--- src/rtl/drca_sequencer.sv ---
// Sequencer for one dynamic ripple-carry adder: accepts operands, waits only as long as the
// operands' longest propagate chain needs, then returns {Cout,S}. Optional stats: DRCA_SEQ_STATS_EN.
module drca_sequencer #(
  parameter int N     = 16,
  parameter int BPC   = 4,
  parameter int CNT_W = 8
) (
  input  logic             clk,
  input  logic             rst_n,
  input  logic             in_valid,
  output logic             in_ready,
  input  logic [N-1:0]     in_a,
  input  logic [N-1:0]     in_b,
  input  logic             in_cin,
  output logic             out_valid,
  input  logic             out_ready,
  output logic [N:0]       out_sum,
  output logic [CNT_W-1:0] out_cycles,
  output logic             busy,
  output logic             add_en,
  output logic [N-1:0]     add_a,
  output logic [N-1:0]     add_b,
  output logic             add_cin,
  input  logic [N-1:0]     add_s,
  input  logic             add_cout
`ifdef DRCA_SEQ_STATS_EN
  ,
  output logic [CNT_W-1:0] stat_ops,
  output logic [CNT_W-1:0] stat_cycles
`endif
);

  localparam int LW = $clog2(N + 1);

  typedef enum logic [1:0] {
    S_IDLE,
    S_WAIT,
    S_DONE
  } state_t;

  state_t           state_q, state_d;
  logic [CNT_W-1:0] cnt_q, cnt_d;
  logic [CNT_W-1:0] w_q, w_d;
  logic [N-1:0]     add_a_q, add_a_d;
  logic [N-1:0]     add_b_q, add_b_d;
  logic             add_cin_q, add_cin_d;
  logic [N:0]       sum_q, sum_d;
  logic [CNT_W-1:0] cyc_q, cyc_d;

  logic [N-1:0]     prop;
  logic [LW-1:0]    run_len;
  logic [LW-1:0]    l_max;
  logic [CNT_W-1:0] wait_w;
  logic             out_hs;

  // Longest run of propagate bits bounds how far a carry can ripple.
  assign prop = in_a ^ in_b;

  always_comb begin
    run_len = '0;
    l_max   = '0;
    for (int i = 0; i < N; i++) begin
      if (prop[i]) begin
        run_len = run_len + LW'(1);
      end else begin
        run_len = '0;
      end
      if (run_len > l_max) begin
        l_max = run_len;
      end
    end
  end

  assign wait_w = CNT_W'(l_max / LW'(BPC)) + CNT_W'(1);

  always_comb begin
    state_d   = state_q;
    cnt_d     = cnt_q;
    w_d       = w_q;
    add_a_d   = add_a_q;
    add_b_d   = add_b_q;
    add_cin_d = add_cin_q;
    sum_d     = sum_q;
    cyc_d     = cyc_q;
    case (state_q)
      S_IDLE: begin
        if (in_valid) begin
          add_a_d   = in_a;
          add_b_d   = in_b;
          add_cin_d = in_cin;
          cnt_d     = wait_w;
          w_d       = wait_w;
          state_d   = S_WAIT;
        end
      end
      S_WAIT: begin
        cnt_d = cnt_q - CNT_W'(1);
        if (cnt_q == CNT_W'(1)) begin
          sum_d   = {add_cout, add_s};
          cyc_d   = w_q;
          state_d = S_DONE;
        end
      end
      S_DONE: begin
        if (out_ready) begin
          state_d = S_IDLE;
        end
      end
      default: state_d = S_IDLE;
    endcase
  end

  always_ff @(posedge clk or negedge rst_n) begin
    if (!rst_n) begin
      state_q   <= S_IDLE;
      cnt_q     <= '0;
      w_q       <= '0;
      add_a_q   <= '0;
      add_b_q   <= '0;
      add_cin_q <= 1'b0;
      sum_q     <= '0;
      cyc_q     <= '0;
    end else begin
      state_q   <= state_d;
      cnt_q     <= cnt_d;
      w_q       <= w_d;
      add_a_q   <= add_a_d;
      add_b_q   <= add_b_d;
      add_cin_q <= add_cin_d;
      sum_q     <= sum_d;
      cyc_q     <= cyc_d;
    end
  end

  assign in_ready   = (state_q == S_IDLE);
  assign add_en     = (state_q == S_WAIT);
  assign out_valid  = (state_q == S_DONE);
  assign busy       = (state_q != S_IDLE);
  assign add_a      = add_a_q;
  assign add_b      = add_b_q;
  assign add_cin    = add_cin_q;
  assign out_sum    = sum_q;
  assign out_cycles = cyc_q;
  assign out_hs     = out_valid & out_ready;

`ifdef DRCA_SEQ_STATS_EN
  logic [CNT_W-1:0] stat_ops_q, stat_ops_d;
  logic [CNT_W-1:0] stat_cyc_q, stat_cyc_d;
  logic [CNT_W:0]   cyc_acc;

  // Both counters stick at all-ones rather than wrapping.
  always_comb begin
    stat_ops_d = stat_ops_q;
    stat_cyc_d = stat_cyc_q;
    cyc_acc    = {1'b0, stat_cyc_q} + {1'b0, cyc_q};
    if (out_hs) begin
      stat_ops_d = (&stat_ops_q) ? stat_ops_q : stat_ops_q + CNT_W'(1);
      stat_cyc_d = cyc_acc[CNT_W] ? {CNT_W{1'b1}} : cyc_acc[CNT_W-1:0];
    end
  end

  always_ff @(posedge clk or negedge rst_n) begin
    if (!rst_n) begin
      stat_ops_q <= '0;
      stat_cyc_q <= '0;
    end else begin
      stat_ops_q <= stat_ops_d;
      stat_cyc_q <= stat_cyc_d;
    end
  end

  assign stat_ops    = stat_ops_q;
  assign stat_cycles = stat_cyc_q;
`else
  logic unused_hs;
  assign unused_hs = out_hs;
`endif

endmodule
--- config.mk ---
export PLATFORM = asap7
export DESIGN_NAME = drca_sequencer
export DESIGN_NICKNAME = d
export VERILOG_FILES = /design/src/rtl/drca_sequencer.sv
export SDC_FILE = /design/constraint.sdc
export NUM_CORES = 1
export LEC_CHECK = 0
export ABC_AREA = 1
export BUFFER_PORTS_ARGS = -buffer_cell BUFx2_ASAP7_75t_R
export CORE_MARGIN = 0.75
export CORE_UTILIZATION = 45
export CORNER = TC
export CTS_CLUSTER_DIAMETER = 8
export DETAILED_ROUTE_END_ITERATION = 6
export PLACE_DENSITY = 0.67
export SKIP_LAST_GASP = 1
export SLEW_MARGIN = 20
export SYNTH_ARGS = -nofsm -noshare
export SYNTH_HDL_FRONTEND = slang
export SYNTH_SLANG_ARGS = --single-unit
--- constraint.sdc ---
# times in ps, capacitances in fF
create_clock -name clk -period 1720 [get_ports clk]
set_input_delay 344 -clock clk [delete_from_list [all_inputs] [get_ports clk]]
set_output_delay 344 -clock clk [all_outputs]
set_load 0.5 [all_outputs]
======== Word-level counts from Yosys, hierarchy flattened ========
Index checks and enable logic that the tools add are counted.
storage, ports and cells
  register bits ........................... 76
  latch bits .............................. 0
  logic and storage cells ................. 93
  ROM bits ................................ 0
  memories ................................ 0
  bits in writable memories ............... 0
cells by class
  mux-type cells .......................... 38
  magnitude comparators ................... 16
  shift operators ......................... 0
  bitwise gates (word level) .............. 1
  reductions and logical operators ........ 7
  multiply operators ...................... 0
  divide/modulo/power cells ............... 0
  equality and inequality tests ........... 6
  add/sub/neg operators ................... 17
operator list
  operator                                                        number
  two-way mux 5 bit                                               30
  adder 5 x 1 -> 5 bit (second input constant)                    15
  greater-than comparator 5 bit                                   15
  one-hot mux 8 bit (2 select lines)                              1
  bitwise XOR 16 bit                                              1
  equality test 8 x 1 -> 1 bit (second input constant)            1
  two-way mux 8 bit                                               1
  subtractor 8 x 1 -> 8 bit (second input constant)               1
  two-way mux 2 bit                                               3
  one-hot mux 2 bit (3 select lines)                              1
  AND reduction 2 bit                                             3
  greater-than comparator 5 x 1 -> 1 bit (second input constant)  1
  adder 3 x 1 -> 4 bit (second input constant)                    1
  inequality test 2 x 1 -> 1 bit (second input constant)          2
  nonzero test 2 bit                                              2
  AND reduction 3 bit                                             1
  equality test 2 x 1 -> 1 bit (second input constant)            1
  equality test 2 bit (second input constant)                     1
  logical NOT 2 bit                                               1
  two-way mux 1 bit                                               2
  inequality test 2 bit (second input constant)                   1

======== Depth between registers and ports, before layout ========
Gate-level depths: netlist of run 1.
  word-level depth ........................ 37
  depth in mapped cells ................... 61
  mapped depth without buffers ............ 61

======== Worst setup path after synthesis of run 1 ========
No wires, ideal clock.
  path type ............................... input port to flip-flop
  from .................................... in in_b[1]
  to ...................................... reg cnt_q[1]
  data arrival time ....................... 1597.5 ps
  required time ........................... 1696.3 ps
  path slack .............................. 98.8 ps
  cell stages on the path ................. 58
  setup time .............................. 23.7 ps
  path through ............................ XOR2x2 > AOI21x1 > NAND2x1 > AOI21x1 > OAI21x1 > NAND2x1 > OAI21x1 > OAI21x1 > AOI21x1 > NAND2x1 > NAND2x1 > AOI21x1 > AOI21x1 > NAND2x1 > NAND2x2 > AOI21x1 > AOI21x1 > NAND2x1 > [... 22 more ...] > INVx2 > AOI21x1 > NAND2x2 > NAND2x2 > INVx2 > OAI21x1 > AOI21x1 > NAND2x1 > NAND2x1 > NOR2x2 > INVx2 > NAND2x1 > OAI21x1 > OAI21x1 > INVx2 > NAND2x1 > AOI21x1 > OAI21x1
between the ends
  cells in the longest elaborated chain, start to end .. 35
  elaborated cells between the ends (all ways) .. 63
  classes of those cells .................. 15 x add/sub; 15 x order compare; 32 x mux; 1 x bitwise
ends and longest elaborated chain
  item                                                                          RTL line  text
  start, declared                                                               13        input logic [N-1:0] in_b,
  bitwise XOR 16 bit (*)                                                        57        assign prop = in_a ^ in_b;
  two-way mux 5 bit (*)                                                         63        if (prop[i]) begin
  adder 5 x 1 -> 5 bit / greater-than comparator 5 bit (equally long branches)  64, 68
  two-way mux 5 bit (on tied branches)                                          63, 68
  adder 5 x 1 -> 5 bit / greater-than comparator 5 bit (equally long branches)  64, 68
  two-way mux 5 bit (on tied branches)                                          63, 68
  adder 5 x 1 -> 5 bit / greater-than comparator 5 bit (equally long branches)  64, 68
  two-way mux 5 bit (on tied branches)                                          63, 68
  [... 19 more ...]                                                             --
  two-way mux 5 bit (on tied branches)                                          63, 68
  adder 5 x 1 -> 5 bit / greater-than comparator 5 bit (equally long branches)  64, 68
  two-way mux 5 bit (on tied branches)                                          63, 68
  greater-than comparator 5 bit                                                 68        if (run_len > l_max) begin
  two-way mux 5 bit (*)                                                         68
  adder 3 x 1 -> 4 bit (*)                                                      74        assign wait_w = CNT_W'(l_max / LW'(BPC)) + CNT_W'(1);
  two-way mux 8 bit (*)                                                         87        if (in_valid) begin
  one-hot mux 8 bit (2 select lines) (*)                                        85        case (state_q)
  end signal, assigned                                                          125       cnt_q <= cnt_d;
  end, declared                                                                 42        logic [CNT_W-1:0] cnt_q, cnt_d;
Mark *: on every way between the ends. The rest lies on a longest branch, timed or not. The select of a mux whose other input is x is not followed.
A chain may end at the register's enable or synchronous reset.

======== Worst setup path after layout of run 1 ========
Same ends and word-level chain as after synthesis.

==> results of run 1 <==
## final cells by class
| type | instances | area [µm²] | share of cell area |
|---|---|---|---|
| Tie cell | 71 | 3.11 | 0.0291 |
| Clock buffer | 11 | 1.20 | 0.0112 |
| Tap cell | 104 | 3.03 | 0.0284 |
| Timing Repair Buffer | 114 | 8.37 | 0.0784 |
| Sequential cell | 66 | 25.0 | 0.234 |
| Multi-Input combinational cell | 568 | 57.7 | 0.540 |
| Inverter | 180 | 7.98 | 0.0747 |
| Clock inverter | 5 | 0.452 | 0.00423 |
## final timing paths
| check | from | endpoint | slack (ps) |
|---|---|---|---|
| worst max-delay path | in_b[1] | cnt_q[1]$_DFFE_PN0P_ | 72 |
| worst min-delay path | w_q[0]$_DFFE_PN0P_ | w_q[0]$_DFFE_PN0P_ | 57 |
| worst max register to register | cnt_q[5]$_DFFE_PN0P_ | out_sum[13]$_DFFE_PN0P_ | 1390 |
| worst min register to register | w_q[0]$_DFFE_PN0P_ | w_q[0]$_DFFE_PN0P_ | 57 |
| max in group asynchronous | rst_n | cnt_q[0]$_DFFE_PN0P_ | 1339 |
| min in group asynchronous | rst_n | add_b[3]$_DFFE_PN0P_ | 323 |
## metrics by stage
step | utilization | instance area, µm²
after floorplan | - | 95.4
after global placement | 0.523 | 105
after detailed placement | 0.523 | 105
after CTS | 0.532 | 107
after global routing | 0.532 | 107
final | 0.532 | 107
## cells by family (layout without fill, tap and decap cells)
| logic type | after synthesis | in the layout | share of synthesized area |
|---|---|---|---|
| flops | 66 | 66 | 0.271 |
| buf+inv | 202 | 310 | 0.104 |
| other cells | 2 | 71 | 0.000947 |
| compound gates | 248 | 248 | 0.290 |
| simple gates | 294 | 294 | 0.289 |
| xor+xnor | 26 | 26 | 0.0453 |
## layout by cell type, fill, tap and decap left out, types with 2 or more instances in the layout
cell,n
XNOR2x2,4
TIEHIx1,66
BUFx2,111
AO32x1,2
NAND2x1,99
BUFx4,9
OR3x1,4
INVx2,7
NOR2x2,2
AND3x1,24
TIELOx1,5
NOR2x1,115
DFFASRHQNx1,66
NAND3x1,2
BUFx3,4
AND2x2,36
AO21x1,69
XOR2x2,21
OA21x2,12
INVx3,2
OAI21x1,84
NAND2x2,9
AOI21x1,78
INVx1,173
## worst reg2reg max path, delay by kind of cell (launching register included)
family             cells  stage delay (ps)
AOI/OAI and AO/OA      1               27
and+or+nand+nor        5              233
DFF                    1               65
## flip-flops by register name, summed over array words and instances (netlist names)
register,cells
out_sum,17
add_a,16
add_b,16
cnt_q,8
out_cycles,3
w_q,3
state_q,2
add_cin,1
## cell usage after synthesis, drive strengths merged
cell type / count / area [µm²]
NOR2: 117 / 10.4
XOR2: 21 / 3.37
OAI21: 84 / 9.80
NOR3: 1 / 0.160
TIELO: 1 / 0.0437
BUF: 22 / 1.66
AND3: 24 / 2.10
OR3: 4 / 0.350
INV: 180 / 7.98
TIEHI: 1 / 0.0437
AND5: 1 / 0.117
AO32: 2 / 0.233
AOI21: 78 / 9.10
OAI22: 1 / 0.146
AO21: 69 / 6.04
AND2: 37 / 3.30
XNOR2: 5 / 0.816
AOI22: 1 / 0.146
NAND2: 108 / 9.97
OA21: 12 / 1.22
AO22: 1 / 0.131
NAND3: 2 / 0.321
DFFASRHQN: 66 / 25.0
## power breakdown
part	internal [mW]	switching, mW	leakage, nW
Combinational	0.119	0.177	62.8
Sequential	0.0731	0.0157	11.1
Clock	0.0139	0.0187	1.99
Total	0.206	0.211	75.8
## routing by layer
layer  GRT usage  vias to the layer above
M5        0.0279                        0
M2         0.202                     3670
M6             0                        0
M7             0                        -
M4        0.0155                       76
M3         0.176                      292
M1             -                     2873
==> reports/metrics.cfg, run 1 <==
[floorplanning]
die_y_um=15.8
dieArea_um2=251
die_x_um=15.8
initial_utilization=0.460
rows=52
core_um2=201
io_pins=116

[synth]
ys_seq_area_frac=0.271
synth_warnings=1
yosysUniqueCellTypes=30
ys_seq_elements=66
synthCells=838
netlist_area_um2=92.4
avgSynthCellArea_um2=0.110

[grt]
grt_max_degree=67
grt.overflow.total=0
grt_util_all_layers=0.0866
grt_pass1_vias=6545
grt_pass1_wl_um=2890

[timing]
clock_skew_ps=4.49
hold_viol=0
rsz0062_at_grt=false
fin_crit_ps=1648
setup-tns-final_ps=0
timing.final.ws_setup_ps=71.9
min_period_over_period=0.958
setup_viol=0
holdWs_ps=57.2
maxSlewHeadroom=0.336
fmax_mhz=607
final_max_slew_viol_count=0
worst_pin_slew_ps=212

[power]
ir_worst_vdd_uv=827
p_total_uw=417
leakage_nw=75.8
power_density_mw_per_mm2=3900

[critical_path]
worstPathMaxFanout=7
crit_family=compound AO/OA/AOI/OAI gates
worstSetupPathDepth=57
cp-end-kind=register
crit_required_ps=1764
path_buf_inv=5
worstSetupPathType=primary input to register
worstSetupStartpointType=primary input
max_stage_delay_ps=50
ff2ff_path_depth=6
worst_ep_arrival_time_ps=1692
crit_path_top_delay_cell=XOR2x2
path_common_cell=AOI21x1

[placed_design]
dpl.cell_count=1103
dp_hpwl_um=1420
place_ws_ps=6.93
port_buffers=110
gp_congestion=0.560

[finish]
drive_gt1_frac=0.219
syn2layout_area_growth_pct=15.6
n_antenna_cell=0
stdcell_count=1119
nets=1064
n_fill_cell=1180

[clocking]
insertion_delay_ps=63
cts_root_buf=BUFx4
cts_sinks=66
cts_buffer_depth=2
cts_setup_buffers=0
cts_buffers=9
cts_hold_buf=0
cts_max_level=3
cts_repair_resize_count=0
tritoncts=built
clk_pin_slew_ps=24

[drt]
ant_nets=0
drt-m2-wl_um=704
highest_layer=M5
m3RoutedLength_um=844
first_pass_iters=3
routed_wl_um=1730
drc=0
drt-vias-per-instance=6.18
wl_per_cell_um=1.54
m4WireLength_um=112
via_count=6911
drt_iter0_markers=101

[worst_hold_path]
hold_path_class=register to register
holdPathStages=1

[run_status]
status=finished clean

[job]
drv_cap=0

Note: power is estimated with default switching activity, not from simulation.
==> run 2, diff against run 1 <==
--- a/config.mk
+++ b/config.mk
@@ -8,11 +8,12 @@
 export ABC_AREA = 1
 export BUFFER_PORTS_ARGS = -buffer_cell BUFx2_ASAP7_75t_R
 export CORE_MARGIN = 0.75
-export CORE_UTILIZATION = 45
+export CORE_UTILIZATION = 59
 export CORNER = TC
 export CTS_CLUSTER_DIAMETER = 8
 export DETAILED_ROUTE_END_ITERATION = 6
-export PLACE_DENSITY = 0.67
+export PLACE_DENSITY = 0.84
+export RECOVER_POWER = 100
 export SKIP_LAST_GASP = 1
 export SLEW_MARGIN = 20
 export SYNTH_ARGS = -nofsm -noshare
==> reports/metrics.cfg, run 2 (synthesis results as in run 1) <==
[worst_hold_path]
holdPathStages=1
hold_end=w_q[0]$_DFFE_PN0P_
hold_path_class=register to register
holdCritStartpoint=w_q[0]$_DFFE_PN0P_

[clocking]
cts_buffers=9
tritoncts=built
clk_pin_slew_ps=25
insertion_delay_ps=65
cts_root_buf=BUFx4
cts_buffer_depth=2
cts_sinks=66
cts_repair_resize_count=0
cts_hold_buf=0
cts_max_level=3
cts_setup_buffers=0

[drt]
drt_iter0_markers=109
drt-m2-wl_um=626
ant_nets=0
wl_per_cell_um=1.51
drc=0
m4WireLength_um=143
m3RoutedLength_um=851
first_pass_iters=4
via_count=6910
routed_wl_um=1670
drt-vias-per-instance=6.23

[critical_path]
crit_path_top_delay_cell=AOI21x1
crit_required_ps=1765
reg2reg_from=state_q[0]$_DFFE_PN0P_
worstSetupPathType=primary input to register
ff2ff_setup_slack_ps=1332
ff2ff_path_depth=5
max_stage_delay_ps=47
worst_ep_arrival_time_ps=1694
worstPathMaxFanout=7
path_common_cell=AOI21x1
worstSetupStartpointType=primary input
cp-end-kind=register
reg2reg_to=add_b[8]$_DFFE_PN0P_

[timing]
clock_skew_ps=4.53
worst_pin_slew_ps=305
min_period_over_period=0.959
hold_viol=0
setup_viol=0
setup-tns-final_ps=0
fin_crit_ps=1649
final_max_slew_viol_count=0
holdWs_ps=57.4
rsz0062_at_grt=false
fmax_mhz=607
maxSlewHeadroom=0.0468

[grt]
grt_util_m2=0.250
top_usage_layer=M2
grt.overflow.total=0
grt_util_all_layers=0.110
grt_pass1_wl_um=2890
gr-usage-m4=0.0255
grt_pass1_vias=6602
use_m3=0.232
grt_max_degree=67

[floorplanning]
die_y_um=14.0
initial_utilization=0.596
die_x_um=14.0
dieArea_um2=196
core_um2=155
rows=46
io_pins=116

[placed_design]
dpl_cell_area_um2=105
gp_congestion=0.554
port_buffers=110
dp_hpwl_um=1380

[finish]
final_common_cell=INVx1
drive_gt1_frac=0.220
largest_reg_flops=17
final_cell_mix=173 x INVx1, 115 x NOR2x1, 114 x BUFx2
postLayoutCellArea_um2=107
syn2layout_area_growth_pct=15.6
nets=1066
n_antenna_cell=0

[power]
power_density_mw_per_mm2=3920
leakage_nw=76.0
ir_worst_vdd_uv=1010

[job]
drv_cap=0

[run_status]
status=finished clean

run 2: report_power, final:
group          total (mW)  internal (mW)  switching, mW
clock              0.0333         0.0139         0.0194
sequential         0.0892         0.0732         0.0160
combinational       0.296          0.119          0.177
total               0.419          0.206          0.213
run 2: metrics by stage:
stage	setup slack, ps	util	std cells	total power, mW
final	71.3	0.690	1109	0.419
after floorplan	98.8	-	907	0.343
after detailed placement	5.69	0.677	1091	0.387
after CTS	77.0	0.689	1107	0.420
after global placement	36.1	0.677	1091	0.383
after global routing	5.17	0.690	1109	0.439
run 2: critical path, delay by kind of cell:
kind / cells / cell delay, ps
compound gates: 31 / 759
simple gates: 20 / 429
buf+inv: 6 / 110
xor+xnor: 1 / 39
run 2: final cells by class:
class | instances | area, µm²
tap | 92 | 2.68
multi-input combinational | 568 | 57.7
clock buffer | 10 | 1.12
timing repair buffer | 116 | 8.49
sequential | 66 | 25.0
clock inverter | 6 | 0.787
fill | 849 | 48.1
inverter | 180 | 7.98
tie | 71 | 3.11
run 2: worst max path at each step:
stage | start | endpoint | slack [ps]
final | in_b[2] | cnt_q[1]$_DFFE_PN0P_ | 71
after global routing | in_b[2] | cnt_q[1]$_DFFE_PN0P_ | 5
after CTS | in_a[1] | w_q[1]$_DFFE_PN0P_ | 77
after detailed placement | in_a[1] | cnt_q[1]$_DFFE_PN0P_ | 6
after global placement | in_b[1] | cnt_q[1]$_DFFE_PN0P_ | 36
after floorplan | in_b[1] | cnt_q[1]$_DFFE_PN0P_ | 99
run 2: routing by layer:
layer  vias up  share of wire
M1        2878              -
M2        3604           0.37
M3         355           0.51
M4          73          0.085
M5           0          0.030
M6           0              0
M7           -              0
==> run 3, diff against run 2 <==
--- a/config.mk
+++ b/config.mk
@@ -8,11 +8,11 @@
 export ABC_AREA = 1
 export BUFFER_PORTS_ARGS = -buffer_cell BUFx2_ASAP7_75t_R
 export CORE_MARGIN = 0.75
-export CORE_UTILIZATION = 59
+export CORE_UTILIZATION = 56
 export CORNER = TC
 export CTS_CLUSTER_DIAMETER = 8
 export DETAILED_ROUTE_END_ITERATION = 6
-export PLACE_DENSITY = 0.84
+export PLACE_DENSITY = 0.8
 export RECOVER_POWER = 100
 export SKIP_LAST_GASP = 1
 export SLEW_MARGIN = 20
==> reports/metrics.cfg, run 3 (synthesis results as in run 1) <==
[drt]
routed_wl_um=1660
drc=0
via_count=6931
drt-vias-per-instance=6.25
wl_per_cell_um=1.50
m3RoutedLength_um=816
ant_nets=0
drt_iter0_markers=125
drt-m2-wl_um=650
first_pass_iters=3
m4WireLength_um=131

[power]
power_density_mw_per_mm2=3900
p_int_uw=206
pwr-share-comb=0.707
clkPwrFrac=0.080
power_switching_uw=211
p_total_uw=417
leakage_nw=75.7
seq_power_share=0.214
ir_worst_vdd_uv=966
switching_share=0.507

[timing]
worst_pin_slew_ps=298
setup_viol=0
final_max_slew_viol_count=0
fmax_mhz=607
hold_viol=0
timing.final.ws_setup_ps=73.5
min_period_over_period=0.957
setup-tns-final_ps=0
fin_crit_ps=1647
maxSlewHeadroom=0.0692
rsz0062_at_grt=false
clock_skew_ps=4.35

[critical_path]
reg2reg_from=cnt_q[5]$_DFFE_PN0P_
reg2reg_to=out_sum[13]$_DFFE_PN0P_
worstSetupPathType=primary input to register
worstSetupStartpointType=primary input
path_buf_inv=5
worst_ep_arrival_time_ps=1691
crit_path_top_delay_cell=XOR2x2
cp-end-kind=register
crit_required_ps=1765
ff2ff_setup_slack_ps=1388
path_common_cell=AOI21x1
worstPathMaxFanout=7
max_stage_delay_ps=50
cp-startpoint=in_b[1]
crit_family=compound AO/OA/AOI/OAI gates
endpoint=cnt_q[1]$_DFFE_PN0P_
worstSetupPathDepth=59
ff2ff_path_depth=6

[floorplanning]
rows=47
die_x_um=14.3
die_y_um=14.3
dieArea_um2=206
initial_utilization=0.569
core_um2=162
io_pins=116

[placed_design]
port_buffers=110
gp_congestion=0.575
place_ws_ps=12.9
dp_hpwl_um=1380

[finish]
final_cell_mix=173 x INVx1, 115 x NOR2x1, 113 x BUFx2
final_common_cell=INVx1
n_antenna_cell=0
drive_gt1_frac=0.218
nets=1064
regArea_um2=25.0
multiInputGateArea_um2=57.6
n_fill_cell=984
syn2layout_area_growth_pct=15.7
largest_reg_flops=17

[grt]
grt_pass1_vias=6742
grt_pass1_wl_um=2890
grt_util_all_layers=0.103
grt.overflow.total=0
grt_max_degree=67

[clocking]
cts_buffers=9
cts_hold_buf=0
cts_sinks=66
cts_repair_resize_count=0
insertion_delay_ps=65
cts_buffer_depth=2
clk_pin_slew_ps=26
cts_setup_buffers=0
cts_root_buf=BUFx4
cts_max_level=3
tritoncts=built

[worst_hold_path]
hold_path_class=register to register

[job]
drv_cap=0

[run_status]
status=finished clean

==> run 3: through the flow <==
stage                     cells  hold WS (ps)   util  cell area (µm²)
final                      1109          56.7  0.658              107
after global routing       1109          60.3  0.658              107
after CTS                  1109          57.9  0.659              107
after detailed placement   1093          58.8  0.646              105
after global placement     1093          56.8  0.646              105
after floorplan             907          55.0      -             95.4
==> run 3: worst min path at each step <==
stage / end / cells past startpoint / startpoint / slack (ps)
final: w_q[0]$_DFFE_PN0P_ / 1 / w_q[0]$_DFFE_PN0P_ / 57
after floorplan: w_q[0]$_DFFE_PN0P_ / 1 / w_q[0]$_DFFE_PN0P_ / 55
after global placement: w_q[0]$_DFFE_PN0P_ / 1 / w_q[0]$_DFFE_PN0P_ / 57
after CTS: w_q[0]$_DFFE_PN0P_ / 1 / w_q[0]$_DFFE_PN0P_ / 58
after global routing: w_q[0]$_DFFE_PN0P_ / 1 / w_q[0]$_DFFE_PN0P_ / 60
after detailed placement: w_q[0]$_DFFE_PN0P_ / 1 / w_q[0]$_DFFE_PN0P_ / 59
==> run 3: area by class of cell <==
class | instances | area share
Clock inverter | 6 | 0.00914
Tie cell | 71 | 0.0291
Tap cell | 94 | 0.0256
Multi-Input combinational cell | 568 | 0.539
Sequential cell | 66 | 0.234
Clock buffer | 10 | 0.0105
Inverter | 180 | 0.0746
Timing Repair Buffer | 114 | 0.0779
==> run 3: per-layer routing <==
layer,global-route usage,up-vias,share of wire
M7,0,-,0
M6,0,0,0
M5,0.0314,0,0.037
M4,0.0245,86,0.079
M3,0.210,321,0.49
M2,0.236,3651,0.39
M1,-,2873,-
==> run 3: power groups by stage <==
stage / logic [mW] / registers (mW) / clock network, mW
5_1_grt: 0.312 / 0.0907 / 0.0353
3_3_place_gp: 0.293 / 0.0902 / 0
2_1_floorplan: 0.254 / 0.0883 / 0
6_report: 0.295 / 0.0891 / 0.0332
4_1_cts: 0.296 / 0.0891 / 0.0338
3_5_place_dp: 0.295 / 0.0903 / 0
